### config.mk
export PLATFORM = asap7
export DESIGN_NAME = sle_readback
export DESIGN_NICKNAME = d
export VERILOG_FILES = /design/src/rtl/sle_pkg.sv /design/src/rtl/sle_piso.sv /design/src/rtl/sle_readback.sv
export SDC_FILE = /design/constraint.sdc
export NUM_CORES = 1
export LEC_CHECK = 0
export BUFFER_PORTS_ARGS = -buffer_cell BUFx2_ASAP7_75t_R
export CAP_MARGIN = 20
export CORE_MARGIN = 1.5
export CORE_UTILIZATION = 50
export CORNER = TC
export CTS_CLUSTER_SIZE = 25
export DETAILED_ROUTE_END_ITERATION = 8
export PLACE_DENSITY = 0.8
export SLEW_MARGIN = 40
export SYNTH_ARGS = -nofsm -noshare
export SYNTH_HDL_FRONTEND = slang
export SYNTH_SLANG_ARGS = --single-unit
### constraint.sdc
# times in ps, capacitances in fF
create_clock -name clk -period 290 [get_ports clk]
set_clock_uncertainty 15 [all_clocks]
set_input_delay 58 -clock clk [delete_from_list [all_inputs] [get_ports clk]]
set_output_delay 58 -clock clk [all_outputs]
set_load 1 [all_outputs]
### src/rtl/sle_pkg.sv
// Shared definitions for the SLE-bank utilities: FSM state encoding and a
// constant-evaluable clog2 for sizing counters and selects.
package sle_pkg;

  typedef enum logic [1:0] {
    IDLE  = 2'd0,
    SHIFT = 2'd1,
    DONE  = 2'd2
  } sle_state_t;

  function automatic int clog2(input int n);
    int r;
    r = 0;
    for (int i = 0; i < 31; i++) begin
      if ((1 << i) < n) r = i + 1;
    end
    return r;
  endfunction

endpackage

### src/rtl/sle_piso.sv
// Shadow register for the SLE bank snapshot: parallel load on enable,
// single bit selected by index for serialisation.
module sle_piso #(
  parameter int WIDTH = 16,
  parameter int SEL_W = 4
) (
  input  logic             clk,
  input  logic             load,
  input  logic [WIDTH-1:0] d,
  input  logic [SEL_W-1:0] sel,
  output logic             q_bit
);

  logic [WIDTH-1:0] shadow_q;

  always_ff @(posedge clk) begin
    if (load) shadow_q <= d;
  end

  // Indices past the top cell read as 0 when WIDTH is not a power of two.
  always_comb begin
    q_bit = 1'b0;
    if (int'(sel) < WIDTH) q_bit = shadow_q[sel];
  end

endmodule

### src/rtl/sle_readback.sv
// Serial readback engine: snapshots the SLE bank Q outputs and streams them
// LSB first over valid/ready, optionally followed by an even-parity bit.
module sle_readback
  import sle_pkg::*;
#(
  parameter int WIDTH  = 16,
  parameter int PARITY = 1
) (
  input  logic             clk,
  input  logic             rst,
  input  logic             cap_req,
  input  logic [WIDTH-1:0] cap_data,
  output logic             busy,
  output logic             sout,
  output logic             sout_valid,
  input  logic             sout_ready,
  output logic             sout_last,
  output logic             done,
  output logic             ovr
);

  localparam int N     = WIDTH + PARITY;
  localparam int CNT_W = clog2(N);
  localparam int SEL_W = clog2(WIDTH);
  localparam logic [CNT_W-1:0] LAST_IDX = CNT_W'(N - 1);
  localparam logic [CNT_W-1:0] PAR_IDX  = CNT_W'(WIDTH);

  sle_state_t       state;
  logic [CNT_W-1:0] cnt;
  logic             par_bit;
  logic             data_bit;
  logic             load;
  logic             is_par;
  logic             hs;

  assign load = (state == IDLE) && cap_req;

  sle_piso #(
    .WIDTH (WIDTH),
    .SEL_W (SEL_W)
  ) u_piso (
    .clk   (clk),
    .load  (load),
    .d     (cap_data),
    .sel   (cnt[SEL_W-1:0]),
    .q_bit (data_bit)
  );

  // Parity is taken from the same snapshot as the shadow word.
  always_ff @(posedge clk) begin
    if (load) par_bit <= ^cap_data;
  end

  // PARITY guards the compare: with PARITY=0 PAR_IDX can alias a data index.
  assign is_par     = (PARITY != 0) && (cnt == PAR_IDX);
  assign sout_valid = (state == SHIFT);
  assign busy       = (state != IDLE);
  assign done       = (state == DONE);
  assign sout_last  = sout_valid && (cnt == LAST_IDX);
  assign sout       = sout_valid && (is_par ? par_bit : data_bit);
  assign hs         = sout_valid && sout_ready;

  always_ff @(posedge clk) begin
    if (rst) begin
      state <= IDLE;
      cnt   <= '0;
      ovr   <= 1'b0;
    end else begin
      case (state)
        IDLE: begin
          if (cap_req) begin
            state <= SHIFT;
            cnt   <= '0;
          end
        end
        SHIFT: begin
          if (cap_req) ovr <= 1'b1;
          if (hs) begin
            if (cnt == LAST_IDX) state <= DONE;
            else                 cnt   <= cnt + CNT_W'(1);
          end
        end
        DONE: begin
          if (cap_req) ovr <= 1'b1;
          state <= IDLE;
        end
        default: state <= IDLE;
      endcase
    end
  end

endmodule
### asap7_excerpts/config.mk
# From asap7/config.mk (excerpt)
# The design's config.mk overrides what is set with ?=.
export DONT_USE_CELLS          = *x1p*_ASAP7* *xp*_ASAP7*
export DONT_USE_CELLS          += SDF* ICG*
export PLACE_DENSITY ?= 0.60
export MIN_ROUTING_LAYER       ?= M2
export MIN_CLK_ROUTING_LAYER   ?= M4
export MAX_ROUTING_LAYER       ?= M7
### asap7_excerpts/tech.lef
# From asap7/lef/asap7_tech_1x_201209.lef (excerpt)
LAYER M2
  TYPE ROUTING ;
  DIRECTION HORIZONTAL ;
  WIDTH 0.018 ;
  PITCH 0.045 0.036 ;
END M2
LAYER M3
  TYPE ROUTING ;
  DIRECTION VERTICAL ;
  PITCH 0.036 ;
  WIDTH 0.018 ;
END M3
LAYER M4
  TYPE ROUTING ;
  DIRECTION HORIZONTAL ;
  PITCH 0.048 ;
  WIDTH 0.024 ;
END M4
LAYER M5
  TYPE ROUTING ;
  DIRECTION VERTICAL ;
  PITCH 0.048 ;
  WIDTH 0.024 ;
END M5
LAYER M6
  TYPE ROUTING ;
  DIRECTION HORIZONTAL ;
  PITCH 0.064 ;
  WIDTH 0.032 ;
END M6
LAYER M7
  TYPE ROUTING ;
  DIRECTION VERTICAL ;
  PITCH 0.064 ;
  WIDTH 0.032 ;
  TYPE ROUTING ;
  DIRECTION VERTICAL ;
END M7
# From asap7/lef/asap7sc7p5t_28_R_1x_220121a.lef (excerpt)
SITE asap7sc7p5t
  CLASS CORE ;
  SIZE 0.054 BY 0.270 ;
END asap7sc7p5t
### asap7_excerpts/setRC.tcl
# From asap7/setRC.tcl (excerpt)
# Resistance in kohm and capacitance in fF, per um of wire. Final timing uses extracted values instead.
set_layer_rc -layer M2 -resistance 4.62311E-02 -capacitance 1.84542E-01
set_layer_rc -layer M3 -resistance 3.63251E-02 -capacitance 1.53955E-01
set_layer_rc -layer M4 -resistance 2.03083E-02 -capacitance 1.89434E-01
set_layer_rc -layer M5 -resistance 1.93005E-02 -capacitance 1.71593E-01
set_layer_rc -layer M6 -resistance 1.18619E-02 -capacitance 1.76146E-01
set_layer_rc -layer M7 -resistance 1.25311E-02 -capacitance 1.47030E-01
set_wire_rc -signal -resistance 3.23151E-02 -capacitance 1.73323E-01
set_wire_rc -clock -resistance 5.13971E-02 -capacitance 1.44549E-01
### asap7_excerpts/cells.lib
/* Excerpt of the cell library that the flow read, with its values unchanged. It holds, for a
   selection of cell families, the type with the most total area after synthesis of run 1. Some
   cells of the worst setup path after layout of run 1 are included. Delay tables are given for some
   arcs of that path, cut to the rows and columns near its slews and loads. Of an arc's conditions,
   only those that set its delay on the path are kept. The other tables are samples, cut to their
   first index points. All files have the units and conditions of the first. Other cells, attributes
   and tables are omitted. */
/* asap7/lib/NLDM/asap7sc7p5t_AO_RVT_TT_nldm_211120.lib.gz */
library (asap7sc7p5t_AO_RVT_TT_nldm_211120) {
  delay_model : table_lookup;
  capacitive_load_unit (1,ff);
  leakage_power_unit : "1pW";
  time_unit : "1ps";
  voltage_unit : "1V";
  nom_temperature : 25;
  nom_voltage : 0.7;
  operating_conditions (PVT_0P7V_25C) {
    process : 1;
    temperature : 25;
    voltage : 0.7;
  }
  lu_table_template (delay_template_7x7_x1) {
    variable_1 : input_net_transition;
    variable_2 : total_output_net_capacitance;
  }
  cell (AO21x1_ASAP7_75t_R) {
    area : 0.08748;
    leakage_power () {
      value : 121.333;
    }
    pin (Y) {
      direction : output;
      function : "(A1 * A2) + (B)";
    }
    pin (A1) {
      direction : input;
      capacitance : 0.556025;
    }
    pin (A2) {
      direction : input;
      capacitance : 0.57002;
    }
    pin (B) {
      direction : input;
      capacitance : 0.570737;
    }
  }
  cell (AO221x1_ASAP7_75t_R) {
    area : 0.1458;
    pin (Y) {
      direction : output;
      function : "(A1 * A2) + (B1 * B2) + (C)";
      timing () {
        related_pin : "B1";
        timing_sense : positive_unate;
        timing_type : combinational;
        when : "(A1 * !A2 * B2 * !C)";
        cell_fall (delay_template_7x7_x1) {
          index_1 ("5, 10");
          index_2 ("0.72, 1.44");
          values ( \
            "26.8855, 30.4785", \
            "28.1389, 31.7204" \
          );
        }
      }
    }
    pin (A1) {
      direction : input;
      capacitance : 0.47191;
    }
    pin (A2) {
      direction : input;
      capacitance : 0.437606;
    }
    pin (B1) {
      direction : input;
      capacitance : 0.517836;
    }
    pin (B2) {
      direction : input;
      capacitance : 0.484954;
    }
    pin (C) {
      direction : input;
      capacitance : 0.481658;
    }
  }
  cell (AO32x1_ASAP7_75t_R) {
    area : 0.11664;
    pin (Y) {
      direction : output;
      function : "(A1 * A2 * A3) + (B1 * B2)";
      timing () {
        related_pin : "A2";
        timing_sense : positive_unate;
        timing_type : combinational;
        when : "(A1 * A3 * B1 * !B2)";
        cell_fall (delay_template_7x7_x1) {
          index_1 ("10, 20");
          index_2 ("0.72, 1.44");
          values ( \
            "29.265, 32.6726", \
            "31.847, 35.2684" \
          );
        }
      }
    }
    pin (A1) {
      direction : input;
      capacitance : 0.502399;
    }
    pin (A2) {
      direction : input;
      capacitance : 0.416872;
    }
    pin (A3) {
      direction : input;
      capacitance : 0.465327;
    }
    pin (B1) {
      direction : input;
      capacitance : 0.443051;
    }
    pin (B2) {
      direction : input;
      capacitance : 0.401133;
    }
  }
}
/* asap7/lib/NLDM/asap7sc7p5t_INVBUF_RVT_TT_nldm_220122.lib.gz */
library (asap7sc7p5t_INVBUF_RVT_TT_nldm_211120) {
  lu_table_template (delay_template_7x7_x1) {
    variable_1 : input_net_transition;
    variable_2 : total_output_net_capacitance;
  }
  cell (BUFx6f_ASAP7_75t_R) {
    area : 0.1458;
    pin (Y) {
      direction : output;
      function : "A";
      timing () {
        related_pin : "A";
        timing_sense : positive_unate;
        timing_type : combinational;
        cell_rise (delay_template_7x7_x1) {
          index_1 ("10, 20, 40, 80");
          index_2 ("2.88, 5.76, 11.52");
          values ( \
            "16.4199, 18.8364, 23.095", \
            "19.7255, 22.1322, 26.3731", \
            "24.7103, 27.1907, 31.4782", \
            "31.5073, 34.1041, 38.4662" \
          );
        }
      }
    }
    pin (A) {
      direction : input;
      capacitance : 1.20287;
    }
  }
  cell (INVx1_ASAP7_75t_R) {
    area : 0.04374;
    leakage_power () {
      value : 51.1588;
    }
    pin (Y) {
      direction : output;
      function : "!A";
    }
    pin (A) {
      direction : input;
      capacitance : 0.619928;
    }
  }
}
/* asap7/lib/NLDM/asap7sc7p5t_OA_RVT_TT_nldm_211120.lib.gz */
library (asap7sc7p5t_OA_RVT_TT_nldm_211120) {
  lu_table_template (delay_template_7x7_x1) {
    variable_1 : input_net_transition;
    variable_2 : total_output_net_capacitance;
  }
  cell (OA211x2_ASAP7_75t_R) {
    area : 0.11664;
    pin (Y) {
      direction : output;
      function : "(A1 * B * C) + (A2 * B * C)";
      timing () {
        related_pin : "B";
        timing_sense : positive_unate;
        timing_type : combinational;
        when : "(A1 * A2 * C)";
        cell_fall (delay_template_7x7_x1) {
          index_1 ("10, 20");
          index_2 ("1.44, 2.88");
          values ( \
            "36.8354, 40.8781", \
            "40.1358, 44.159" \
          );
        }
      }
    }
    pin (A1) {
      direction : input;
      capacitance : 0.488092;
    }
    pin (A2) {
      direction : input;
      capacitance : 0.516908;
    }
    pin (B) {
      direction : input;
      capacitance : 0.393812;
    }
    pin (C) {
      direction : input;
      capacitance : 0.404454;
    }
  }
}
/* asap7/lib/NLDM/asap7sc7p5t_SEQ_RVT_TT_nldm_220123.lib */
library (asap7sc7p5t_SEQ_RVT_TT_nldm_220123) {
  lu_table_template (delay_template_7x7) {
    variable_1 : input_net_transition;
    variable_2 : total_output_net_capacitance;
  }
  power_lut_template (passive_power_template_7x1) {
    variable_1 : input_transition_time;
  }
  cell (DFFHQNx1_ASAP7_75t_R) {
    area : 0.2916;
    leakage_power () {
      value : 229.737;
    }
    pin (QN) {
      direction : output;
      function : "IQN";
      timing () {
        related_pin : "CLK";
        timing_sense : non_unate;
        timing_type : rising_edge;
        cell_rise (delay_template_7x7) {
          index_1 ("20, 40, 80");
          index_2 ("0.72, 1.44");
          values ( \
            "51.8696, 56.7494", \
            "57.2704, 62.1524", \
            "64.7174, 69.5804" \
          );
        }
      }
    }
    pin (CLK) {
      direction : input;
      capacitance : 0.474736;
      internal_power () {
        when : "(!D * !QN)";
        fall_power (passive_power_template_7x1) {
          index_1 ("5, 10, 20");
          values ( \
            "0.573837, 0.570405, 0.564506" \
          );
        }
      }
    }
    pin (D) {
      direction : input;
      capacitance : 0.558822;
    }
    ff (IQN,IQNN) {
      clocked_on : "CLK";
      next_state : "!D";
    }
  }
}
/* asap7/lib/NLDM/asap7sc7p5t_SIMPLE_RVT_TT_nldm_211120.lib.gz */
library (asap7sc7p5t_SIMPLE_RVT_TT_nldm_211120) {
  lu_table_template (delay_template_7x7_x1) {
    variable_1 : input_net_transition;
    variable_2 : total_output_net_capacitance;
  }
  cell (NAND2x2_ASAP7_75t_R) {
    area : 0.1458;
    pin (Y) {
      direction : output;
      function : "(!A) + (!B)";
      timing () {
        related_pin : "A";
        timing_sense : negative_unate;
        timing_type : combinational;
        cell_fall (delay_template_7x7_x1) {
          index_1 ("20, 40");
          index_2 ("1.44, 2.88, 5.76");
          values ( \
            "10.524, 13.0343, 17.5274", \
            "13.0704, 16.1821, 21.4643" \
          );
        }
      }
    }
    pin (A) {
      direction : input;
      capacitance : 1.92205;
    }
    pin (B) {
      direction : input;
      capacitance : 2.03952;
    }
  }
  cell (NOR2x1_ASAP7_75t_R) {
    area : 0.08748;
    leakage_power () {
      value : 82.0628;
    }
    pin (Y) {
      direction : output;
      function : "(!A * !B)";
    }
    pin (A) {
      direction : input;
      capacitance : 1.00136;
    }
    pin (B) {
      direction : input;
      capacitance : 1.01718;
    }
  }
  cell (XNOR2x2_ASAP7_75t_R) {
    area : 0.16038;
    leakage_power () {
      value : 236.537;
    }
    pin (Y) {
      direction : output;
      function : "(A * B) + (!A * !B)";
    }
    pin (A) {
      direction : input;
      capacitance : 0.972655;
    }
    pin (B) {
      direction : input;
      capacitance : 0.940348;
    }
  }
}
## Word level (Yosys, flattened, before mapping)

Cells that the tools add are included.

| word-level totals | value |
|---|---|
| register bits after elaboration | 25 |
| bits in latches | 0 |
| RAM bits | 0 |
| ROM bits | 0 |
| bits of input ports | 20 |
| output and inout bits | 6 |
| word-level logic and storage cells | 37 |
| memories | 0 |

| operators by class | value |
|---|---|
| $add $sub $neg | 1 |
| multiply operators | 0 |
| div/mod/pow operators | 0 |
| magnitude comparators | 1 |
| equality and inequality tests | 7 |
| shift-type cells | 0 |
| muxes and demuxes | 11 |
| bitwise logic cells | 0 |
| reduce and logical (&&, ||, !) cells | 12 |

Operator list:

| cell | count |
|---|---|
| $reduce_xor 16->1 | 1 |
| $mux 5 | 3 |
| $pmux 5 s2 | 1 |
| $mux 2 | 3 |
| $add 5x1->5 const B | 1 |
| $eq 5x5->1 const B | 1 |
| $lt 4x5->1 const B | 1 |
| $bmux 1 s4 | 1 |
| $logic_and 1x1->1 | 4 |
| $ne 2x1->1 const B | 2 |
| $ne 2x2->1 const B | 2 |
| $pmux 2 s2 | 1 |
| $reduce_and 4->1 | 1 |
| $reduce_bool 2->1 | 2 |
| $reduce_and 3->1 | 1 |
| $eq 2x1->1 const B | 1 |
| $eq 2x2->1 const B | 1 |
| $logic_not 2->1 | 1 |
| $mux 1 | 2 |
| $reduce_and 2->1 | 1 |
| $reduce_or 2->1 | 1 |

## Depth between registers and ports, before layout

Gate-level depths: netlist of run 1.

| depth | value |
|---|---|
| depth in word-level cells | 4 |
| gate-level depth with buffers | 7 |
| depth with buffers taken out | 5 |

## By module

Synthesis of run 1 repeated with hierarchy kept, for this count alone.

| unflattened totals | value |
|---|---|
| cells, all modules | 166 |
| area, all modules | 21.360 um^2 |

By module, submodules not included:

| module | times used | cells an instance | area an instance (um^2) | sequential area each (um^2) |
|---|---|---|---|---|
| sle_piso | 1 | 85 | 10.731 | 4.666 |
| sle_readback | 1 | 81 | 10.629 | 2.624 |

## Least setup slack after synthesis of run 1

OpenSTA, ideal clock, no wires.

| path | value |
|---|---|
| path type | register to output |
| start point | register cnt[1] |
| end point | output sout |
| data arrival time | 216.9 ps |
| required time | 217.0 ps |
| slack | 0.1 ps |
| stages on the path, launching flop included | 6 |
| buffers on the path | 1 |
| path through | DFFHQNx1 BUFx2 OA211x2 AO21x1 AO221x1 AO32x1 |

| between the ends | value |
|---|---|
| cells in the longest elaborated chain, start to end | 4 |
| elaborated cells on any way between the ends | 5 |
| classes of those cells | eq/ne (1); mux (3); reduce/logical (1) |

RTL lines:

| what | RTL line | RTL |
|---|---|---|
| start: declaration | sle_readback.sv:29 | `logic [CNT_W-1:0] cnt;` |
| start signal: assignment | sle_readback.sv:80 | `else cnt <= cnt + CNT_W'(1);` |
| $bmux 1 s4 | sle_piso.sv:23 | `if (int'(sel) < WIDTH) q_bit = shadow_q[sel];` |
| $mux 1 (not written as such) | sle_piso.sv:23 |  |
| $mux 1 * | sle_readback.sv:60 | `assign sout = sout_valid && (is_par ? par_bit : data_bit);` |
| $logic_and 1x1->1 * | sle_readback.sv:60 |  |
| end: declaration | sle_readback.sv:14 | `output logic sout,` |

Mark *: on every way between the ends. The rest lies on a longest branch, timed or not. The select of a mux whose other input is x is not followed.

## Final worst setup path of run 1

Ends and elaborated chain as after synthesis.

## Cells and area after synthesis of run 1, for the excerpt's cell types

Instances and area:

| library cell | count | total area (um^2) |
|---|---|---|
| DFFHQNx1 | 25 | 7.290 |
| XNOR2x2 | 14 | 2.245 |
| AO21x1 | 22 | 1.925 |
| NOR2x1 | 17 | 1.487 |
| INVx1 | 15 | 0.656 |
| AO221x1 | 2 | 0.292 |
| BUFx6f | 2 | 0.292 |
| OA211x2 | 2 | 0.233 |
| AO32x1 | 1 | 0.117 |
| other types (20) | 52 | 5.409 |
| total | 152 | 19.945 |

## Worst setup path after layout of run 1, arc by arc

Extracted parasitics: loads include the wires, and delays are computed at the effective capacitance, not at the whole load.

| start of the path | value |
|---|---|
| path type | register to output |
| clock arrival at the launching flip-flop | 49.5 ps |

Arc by arc:

| library cell | arc | edges | input wire delay (ps) | input transition (ps) | load (fF) | arc delay (ps) | output arrival (ps) |
|---|---|---|---|---|---|---|---|
| DFFHQNx1 | CLK to QN | rise to rise | 0.0 | 40.7 | 1.34 | 61.6 | 111.1 |
| BUFx6f | A to Y | rise to rise | 0.1 | 23.7 | 10.69 | 25.5 | 136.8 |
| NAND2x2 | A to Y | rise to fall | 2.9 | 23.4 | 0.65 | 9.5 | 149.2 |
| OA211x2 | B to Y | fall to fall | 0.1 | 12.4 | 0.70 | 35.5 | 184.8 |
| AO21x1 | B to Y | fall to fall | 0.1 | 12.9 | 0.66 | 22.5 | 207.4 |
| AO221x1 | B1 to Y | fall to fall | 0.1 | 9.4 | 0.51 | 26.9 | 234.4 |
| AO32x1 | A2 to Y | fall to fall | 0.0 | 10.6 | 0.72 | 29.4 | 263.9 |
| BUFx3 | A to Y | fall to fall | 0.0 | 11.7 | 1.37 | 18.8 | 282.7 |

| end of the path | value |
|---|---|
| data arrival time | 282.9 ps |
| required time | 217.0 ps |
| slack | -65.9 ps |

==> results of run 1 <==
-- critical path, delay by kind of cell, from the launching register on --
| kind | cells | cell delay (ps) |
|---|---|---|
| AO/OA/AOI/OAI | 4 | 114 |
| flip-flops | 1 | 62 |
| buffers and inverters | 2 | 44 |
| AND/OR/NAND/NOR | 1 | 10 |
-- cell usage after synthesis --
cell type and number:
OAI21x1 1, AO221x1 2, AND3x2 1, AND4x2 2, AO32x1 1, OR2x4 2
NAND2x1 7, BUFx2 4, XNOR2x1 1, OR3x1 2, OA211x2 2, NOR2x1 17
OR5x2 1, BUFx6f 2, XNOR2x2 14, OR4x1 1, OR2x2 2, AOI21x1 2
INVx1 15, AND2x2 7, OA21x2 5, OR5x1 1, AND4x1 3, DFFHQNx1 25
NOR3x1 1, XOR2x2 1, AOI211x1 3, AO21x1 22, AND3x1 5
-- kinds of logic (layout without fill, tap and decap cells) --
group           Yosys count  after routing  synth area share, %
xor+xnor                 16             16                 12.9
compound gates           38             38                 19.8
buf+inv                  21             60                 6.21
flops                    25             25                 36.5
simple gates             52             52                 24.5
-- report_power, final --
| group | leakage, nW | switching [mW] | internal [mW] |
|---|---|---|---|
| clock | 0.273 | 0.0293 | 0.0141 |
| sequential | 5.67 | 0.00859 | 0.120 |
| combinational | 16.4 | 0.0305 | 0.0468 |
| total | 22.3 | 0.0684 | 0.181 |
-- layer usage --
metal | track usage (%) | wire, um | up-vias
M7 | 0 | 0 | -
M6 | 0 | 0 | 0
M5 | 2.07 | 17 | 0
M4 | 1.82 | 32 | 18
M3 | 9.38 | 157 | 85
M2 | 10.8 | 142 | 718
M1 | - | - | 586
-- state kept, by name, summed over array words and instances (netlist names) --
register and flops:
u_piso.shadow_q 16, cnt 5, state 2, ovr 1, par_bit 1
-- path summary, 6_finish.rpt --
path                                                     from                       endpoint  slack, ps  cells after the start
worst max-delay path                      cnt[1]$_SDFFE_PP0P_                           sout        -66                      7
worst min-delay path                               sout_ready          state[1]$_SDFFE_PP0P_          4                      2
worst max register to register            cnt[0]$_SDFFE_PP0P_            cnt[0]$_SDFFE_PP0P_          4                      8
worst min register to register  u_piso.shadow_q[14]$_DFFE_PP_  u_piso.shadow_q[14]$_DFFE_PP_         50                      2
-- cell type report --
| class | count | area (um2) |
|---|---|---|
| Inverter | 15 | 0.685 |
| Sequential cell | 25 | 7.29 |
| Multi-Input combinational cell | 106 | 11.6 |
| Clock buffer | 4 | 0.292 |
| Fill cell | 189 | 12.5 |
| Tap cell | 44 | 1.28 |
| Timing Repair Buffer | 41 | 3.53 |
-- repair_timing --
action                     4_1_cts  5_1_grt
setup buffers                    3        2
resized for setup                5        6
setup endpoints to repair        3        4
hold endpoints to repair         1        0
pin swaps                        0        1
hold buffers                     1        0
gates cloned                     0        0
==> flow_metrics.py, run 1 <==
metrics = {
    "die": {
        "die_w_um": 9.32,
        "chipHeight_um": 9.32,
        "die_area_um2": 86.8,
        "ioPinCount": 26,
        "initial_core_util_pct": 53.6,
        "num_rows": 22,
        "core_area_um2": 37.2,
    },
    "detailed_routing": {
        "drc": 0,
        "viasPerCell": 5.99,
        "ant_nets": 0,
        "num_vias": 1407,
        "first_pass_iters": 2,
        "wl_per_cell_um": 1.49,
        "drt_iter0_drc": 29,
        "drt-total-wl_um": 349,
    },
    "worst_setup_path": {
        "crit_path_max_incr_delay_ps": 62,
        "worstPathCellList": "BUFx6f > NAND2x2 > OA211x2 > AO21x1 > AO221x1 > AO32x1 > BUFx3",
        "slowest_stage": "DFFHQNx1",
        "crit_type": "flop to output port",
        "cp.arrival_ps": 283,
        "critPathMaxFanout": 13,
        "critPathLaunchType": "flop",
        "cp.required_ps": 217,
        "endpoint_kind": "output port",
    },
    "status": {
        "violations": "negative setup slack",
        "status": "finished, violations left",
    },
    "logic_synthesis": {
        "netlist_instances": 152,
        "yosysUniqueCellTypes": 29,
        "synth-seq-area-share_pct": 36.5,
        "yosysTopAreaCell": "DFFHQNx1",
        "ys_top_cells_by_area": "DFFHQNx1, XNOR2x2, AO21x1",
        "syn_area_um2": 19.9,
        "yosys_register_bits": 25,
        "synth_top_area_share_pct": 36.5,
        "synth_fp_nets": 172,
        "ys_warn_count": 1,
        "synth.avg_cell_area_um2": 0.131,
    },
    "clocking": {
        "htreeDepth": 1,
        "cts_root_buffer": "BUFx2",
        "insertion_delay_ps": 49,
        "cts_tree": "done",
        "cts_inserted_buffers": 3,
        "cts_sinks": 25,
        "clk_pin_slew_worst_paths_ps": 41,
        "cts_buffer_depth": 2,
    },
    "final_layout": {
        "nets": 212,
        "drive_above_1_share_pct": 45.0,
        "final_cell_area_um2": 24.7,
        "mostFrequentLayoutCells": "BUFx2, DFFHQNx1, AO21x1",
        "area_growth_pct": 23.8,
        "utilization_pct": 66.3,
        "fin_cells": 235,
        "antenna_cells": 0,
        "layout_commonest_cell": "BUFx2",
    },
    "power": {
        "finalPower_uw": 249,
        "cellPowerDensity_nw_per_um2": 10100,
        "ir_drop_v": 0.00306,
        "power.leakage_nw": 22.3,
    },
    "global_routing": {
        "grt_pass1_wl_um": 571,
        "overflow": 0,
        "grt.total_usage_pct": 4.92,
        "grt_pass1_vias": 1355,
        "grt_max_degree": 17,
    },
    "placed_design": {
        "place_ws_ps": -4.24,
        "gp_congestion": 0.485,
        "dpl.hpwl_um": 270,
        "dpl-instance-area_um2": 23.4,
        "portBuffers": 25,
        "dp_cells": 225,
    },
    "worst_hold_path": {
        "hold_class": "input pin to flop",
    },
    "timing": {
        "fin_crit_ps": 356,
        "setup_viol": 3,
        "fin_crit_sh_pct": 123,
        "rsz0062_at_grt": "yes",
        "finalSetupTns_ps": -122,
        "clock.fmax_ghz": 2.81,
        "drv_slew": 0,
        "timing.hold.ws_ps": 4.28,
        "maxSlewHeadroom_pct": 80.6,
        "setup_ws_ps": -65.9,
        "hold_viol_final": 0,
        "tightest_slew_ps": 62.1,
    },
    "run": {
        "maxCapViolations": 0,
    },
}
Power figures use the tool's default switching activity.
==> run 2: changes to the inputs <==
--- a/config.mk
+++ b/config.mk
@@ -8,11 +8,11 @@
 export BUFFER_PORTS_ARGS = -buffer_cell BUFx2_ASAP7_75t_R
 export CAP_MARGIN = 20
 export CORE_MARGIN = 1.5
-export CORE_UTILIZATION = 50
+export CORE_UTILIZATION = 56
 export CORNER = TC
 export CTS_CLUSTER_SIZE = 25
 export DETAILED_ROUTE_END_ITERATION = 8
-export PLACE_DENSITY = 0.8
+export PLACE_DENSITY = 0.88
 export SLEW_MARGIN = 40
 export SYNTH_ARGS = -nofsm -noshare
 export SYNTH_HDL_FRONTEND = slang
==> run 2 against run 1 <==
The flow still finishes with violations (negative setup slack); first-iteration DRC count increased by 6.9%; critical path depth unchanged; core utilization increased by 7.0 points; worst hold slack improved by 0.80 ps; combinational power increased by 1%; clock power increased by 2%; critical path type unchanged; largest power group unchanged; highest routed layer unchanged.
==> flow_metrics.py, run 2 (same netlist as run 1, synthesis figures left out) <==
metrics = {
    "status": {
        "status": "finished, violations left",
        "violations": "negative setup slack",
    },
    "global_routing": {
        "grt_max_degree": 17,
        "grt_pass1_wl_um": 621,
        "grt.total_usage_pct": 5.92,
        "overflow": 0,
        "grt_pass1_vias": 1458,
    },
    "timing": {
        "drv_slew": 0,
        "tightest_slew_ps": 58.3,
        "rsz0062_at_grt": "yes",
        "clock.fmax_ghz": 2.79,
        "timing.hold.ws_ps": 5.08,
        "maxSlewHeadroom_pct": 81.8,
        "hold_viol_final": 0,
        "fin_crit_sh_pct": 124,
        "setup_viol": 2,
        "fin_crit_ps": 358,
        "setup_ws_ps": -68.3,
    },
    "power": {
        "p_clk_share_pct": 17.6,
        "seq_power_share_pct": 51.2,
        "internal_power_uw": 181,
        "ir_drop_v": 0.00320,
        "power_frac_comb_pct": 31.2,
        "power.leakage_nw": 22.4,
        "cellPowerDensity_nw_per_um2": 10200,
        "switching_share_pct": 27.8,
        "p_sw_uw": 69.8,
    },
    "die": {
        "core_area_um2": 33.7,
        "die_area_um2": 80.4,
        "chipHeight_um": 8.97,
        "die_w_um": 8.97,
        "ioPinCount": 26,
        "initial_core_util_pct": 59.2,
        "num_rows": 21,
    },
    "run": {
        "maxCapViolations": 0,
    },
    "detailed_routing": {
        "num_vias": 1420,
        "ant_nets": 0,
        "viasPerCell": 6.09,
        "wl_per_cell_um": 1.57,
        "first_pass_iters": 3,
        "drc": 0,
        "drt_iter0_drc": 31,
        "drt-total-wl_um": 365,
    },
    "clocking": {
        "cts_buffer_depth": 2,
        "cts_tree": "done",
        "cts_sinks": 25,
        "cts_inserted_buffers": 3,
        "clk_pin_slew_worst_paths_ps": 42,
        "insertion_delay_ps": 50,
        "cts_root_buffer": "BUFx2",
        "htreeDepth": 1,
    },
    "placed_design": {
        "dpl-instance-area_um2": 23.4,
        "portBuffers": 25,
        "gp_congestion": 0.480,
        "dpl.hpwl_um": 296,
    },
    "worst_setup_path": {
        "cp.arrival_ps": 285,
        "critPathMaxFanout": 11,
        "endpoint_kind": "output port",
        "crit_type": "flop to output port",
        "critPathLaunchType": "flop",
        "cp.required_ps": 217,
    },
    "final_layout": {
        "antenna_cells": 0,
        "reg_top3": "u_piso.shadow_q x16, cnt x5, state x2",
        "layout_commonest_cell": "BUFx2",
        "nets": 212,
        "area_growth_pct": 23.8,
        "drive_above_1_share_pct": 46.1,
        "mostFrequentLayoutCells": "BUFx2, DFFHQNx1, AO21x1",
        "largest_reg_flops": 16,
        "final_cell_area_um2": 24.7,
        "largest-register": "u_piso.shadow_q",
    },
    "worst_hold_path": {
        "hold_class": "input pin to flop",
    },
}
==> run 2: changes by cell type in the layout (fill, tap and decap cells not counted) <==
cell,change
DFFHQNx1,-1
NAND2x1,-1
DFFHQNx2,+1
NAND2x2,+1
==> run 2: area by class of cell <==
type	instances	area, um2
flip-flops and latches	25	7.30
fillers	166	8.98
multi-input cells	106	11.7
clock buffers	4	0.292
well taps	42	1.22
repair buffers	41	3.53
inverters	15	0.685
==> run 2: worst paths after layout <==
| path | from | cells after the start | slack, ps | end |
|---|---|---|---|---|
| worst max-delay path | cnt[1]$_SDFFE_PP0P_ | 7 | -68 | sout |
| worst min-delay path | sout_ready | 2 | 5 | state[1]$_SDFFE_PP0P_ |
| worst max register to register | cnt[1]$_SDFFE_PP0P_ | 8 | 9 | cnt[0]$_SDFFE_PP0P_ |
| worst min register to register | u_piso.shadow_q[11]$_DFFE_PP_ | 2 | 50 | u_piso.shadow_q[11]$_DFFE_PP_ |
==> run 2: repair_timing <==
action                                 in CTS  in global routing
resized for setup                           6                  7
endpoints found under the hold margin       1                  0
hold buffers                                1                  0
setup endpoints to repair                   3                  5
setup buffers                               4                  0
pin swaps                                   1                  3
==> run 2: worst max-delay path, stage by stage (launching register included) <==
cell and delay (ps):
DFFHQNx1 65, BUFx6f 26, NAND2x2 9, OA211x2 35
AO21x1 23, AO221x1 27, AO32x1 30, BUFx3 19
==> run 2: through the flow <==
step	cells	setup slack [ps]	util [%]	TNS, ps	total power, mW
global placement	224	-3.15	69.6	-3.15	0.207
finish	233	-68.3	73.3	-101	0.251
floorplan	152	0.143	-	0	0.194
detailed placement	224	-6.42	69.6	-6.42	0.208
global route	233	-75.6	73.3	-118	0.258
CTS	233	-67.5	72.7	-98.1	0.250
==> run 2: per-layer routing <==
layer	routed length [um]	vias up	global-route usage [%]
M7	0	-	0
M6	0	0	0
M5	16	0	1.89
M4	34	17	2.40
M3	176	68	12.3
M2	138	750	12.2
M1	-	585	-
==> run 2: power by group through the flow <==
| stage | combinational [mW] | sequential (mW) | clock [mW] |
|---|---|---|---|
| 6_report | 0.0783 | 0.128 | 0.0441 |
| 5_1_grt | 0.0817 | 0.129 | 0.0469 |
| 4_1_cts | 0.0780 | 0.128 | 0.0441 |
| 3_5_place_dp | 0.0752 | 0.133 | 0 |
| 3_3_place_gp | 0.0738 | 0.133 | 0 |
| 2_1_floorplan | 0.0622 | 0.131 | 0 |
==> run 3: changes to the inputs <==
--- a/config.mk
+++ b/config.mk
@@ -10,9 +10,9 @@
 export CORE_MARGIN = 1.5
 export CORE_UTILIZATION = 56
 export CORNER = TC
-export CTS_CLUSTER_SIZE = 25
+export CTS_CLUSTER_SIZE = 8
 export DETAILED_ROUTE_END_ITERATION = 8
-export PLACE_DENSITY = 0.88
+export PLACE_DENSITY_LB_ADDON = 0.08
 export SLEW_MARGIN = 40
 export SYNTH_ARGS = -nofsm -noshare
 export SYNTH_HDL_FRONTEND = slang
==> run 3 against run 2 <==
The flow still finishes with violations (negative setup slack); final area grew 0.30%; critical path depth is the same; flip-flop and latch count is the same; largest cell class unchanged; wire length grew 1.1%; core utilization grew 0.22 points.
==> flow_metrics.py, run 3 (same netlist as run 1, synthesis figures left out) <==
metrics = {
    "final_layout": {
        "largest_reg_flops": 16,
        "drive_above_1_share_pct": 45.4,
        "mostFrequentLayoutCells": "BUFx2, DFFHQNx1, AO21x1",
        "largest-register": "u_piso.shadow_q",
        "reg_top3": "u_piso.shadow_q x16, cnt x5, state x2",
        "nets": 215,
        "layout_commonest_cell": "BUFx2",
        "area_growth_pct": 24.2,
        "antenna_cells": 0,
    },
    "clocking": {
        "clk_pin_slew_worst_paths_ps": 42,
        "cts_tree": "done",
        "htreeDepth": 1,
        "cts_inserted_buffers": 3,
        "cts_root_buffer": "BUFx2",
        "insertion_delay_ps": 50,
        "cts_buffer_depth": 2,
        "cts_sinks": 25,
    },
    "placed_design": {
        "portBuffers": 25,
        "dpl.hpwl_um": 279,
        "gp_congestion": 0.473,
        "place_ws_ps": -14.8,
    },
    "status": {
        "violations": "negative setup slack",
        "status": "finished, violations left",
    },
    "worst_setup_path": {
        "critPathLaunchType": "flop",
        "crit_type": "flop to output port",
        "critPathMaxFanout": 3,
        "slowest_stage": "DFFHQNx1",
        "crit_path_max_incr_delay_ps": 62,
        "cp.required_ps": 217,
        "crit_top_cell": "BUFx3",
        "crit_family": "compound AO/OA/AOI/OAI gates",
        "worstPathCellList": "BUFx3 > BUFx3 > OA211x2 > AO21x1 > AO221x1 > AO32x1 > BUFx3",
        "endpoint_kind": "output port",
        "cp.arrival_ps": 286,
        "crit_buf_inv": 3,
    },
    "timing": {
        "clock.fmax_ghz": 2.78,
        "drv_slew": 0,
        "fin_crit_sh_pct": 124,
        "finalSetupTns_ps": -162,
        "tightest_slew_ps": 102,
        "setup_viol": 7,
        "maxSlewHeadroom_pct": 68.1,
        "hold_viol_final": 0,
        "rsz0062_at_grt": "yes",
        "fin_crit_ps": 359,
        "setup_ws_ps": -69.3,
    },
    "detailed_routing": {
        "ant_nets": 0,
        "num_vias": 1449,
        "viasPerCell": 6.14,
        "wl_per_cell_um": 1.56,
        "drt_iter0_drc": 35,
        "drc": 0,
        "drt-total-wl_um": 369,
        "first_pass_iters": 2,
    },
    "power": {
        "finalPower_uw": 250,
        "ir_drop_v": 0.00289,
        "power.leakage_nw": 22.7,
        "cellPowerDensity_nw_per_um2": 10100,
    },
    "run": {
        "maxCapViolations": 0,
    },
    "global_routing": {
        "grt_max_degree": 14,
        "grt_pass1_wl_um": 609,
        "grt.total_usage_pct": 5.91,
        "grt_most_used_layer": "M3",
        "grtUsagem2_pct": 11.9,
        "grt_util_m4_pct": 2.50,
        "grtUsagem3_pct": 12.6,
        "overflow": 0,
        "grt_pass1_vias": 1433,
    },
    "die": {
        "die_w_um": 8.97,
        "ioPinCount": 26,
        "chipHeight_um": 8.97,
        "initial_core_util_pct": 59.2,
        "core_area_um2": 33.7,
        "num_rows": 21,
        "die_area_um2": 80.4,
    },
    "worst_hold_path": {
        "hold_class": "input pin to flop",
    },
}
## run 3: per-stage QoR
stage          cell area (um2)  hold slack (ps)  utilization (%)  instances
2_1_floorplan             19.9             37.7                -        152
5_1_grt                   24.8             1.59             73.5        236
6_report                  24.8             4.19             73.5        236
3_5_place_dp              23.5             51.0             69.7        225
4_1_cts                   24.6             3.28             73.2        235
3_3_place_gp              23.5             51.0             69.7        225
## run 3: final cells by class
class | count | area (um2)
well taps | 42 | 1.22
inverters | 15 | 0.671
flip-flops and latches | 25 | 7.30
repair buffers | 44 | 3.73
clock buffers | 4 | 0.292
fillers | 183 | 8.91
multi-input cells | 106 | 11.5
## run 3: path summary, 6_finish.rpt
check / cells after the start / from / to / slack, ps
max reg2reg: 8 / cnt[1]$_SDFFE_PP0P_ / cnt[4]$_SDFFE_PP0P_ / -13
min: 2 / sout_ready / state[1]$_SDFFE_PP0P_ / 4
max: 7 / cnt[1]$_SDFFE_PP0P_ / sout / -69
min reg2reg: 2 / u_piso.shadow_q[14]$_DFFE_PP_ / u_piso.shadow_q[14]$_DFFE_PP_ / 50
## run 3: worst reg2reg max path: stages (launching register included)
cell	delay (ps)
DFFHQNx1	62
BUFx3	24
BUFx6f	19
AND4x1	37
AND4x2	43
BUFx3	21
OR5x2	23
XNOR2x1	22
AND3x2	29
## run 3: where the power goes
group / leakage (nW) / switching (mW) / total (mW) / internal (mW)
sequential: 5.72 / 0.00802 / 0.128 / 0.120
clock: 0.273 / 0.0297 / 0.0438 / 0.0141
combinational: 16.7 / 0.0316 / 0.0781 / 0.0464
total: 22.7 / 0.0694 / 0.250 / 0.180
## run 3: layer usage
metal / routed length [um] / share of wire, %
M6: 0 / 0
M7: 0 / 0
M2: 135 / 37
M5: 15 / 4.1
M4: 29 / 7.9
M3: 188 / 51
## run 3: timing repair
item	4_1_cts	5_1_grt
endpoints found under the hold margin	1	0
resized for setup	8	3
endpoints found under the setup margin	7	8
hold buffers	1	0
setup buffers	5	2
pin swaps	2	4
gates cloned	0	0
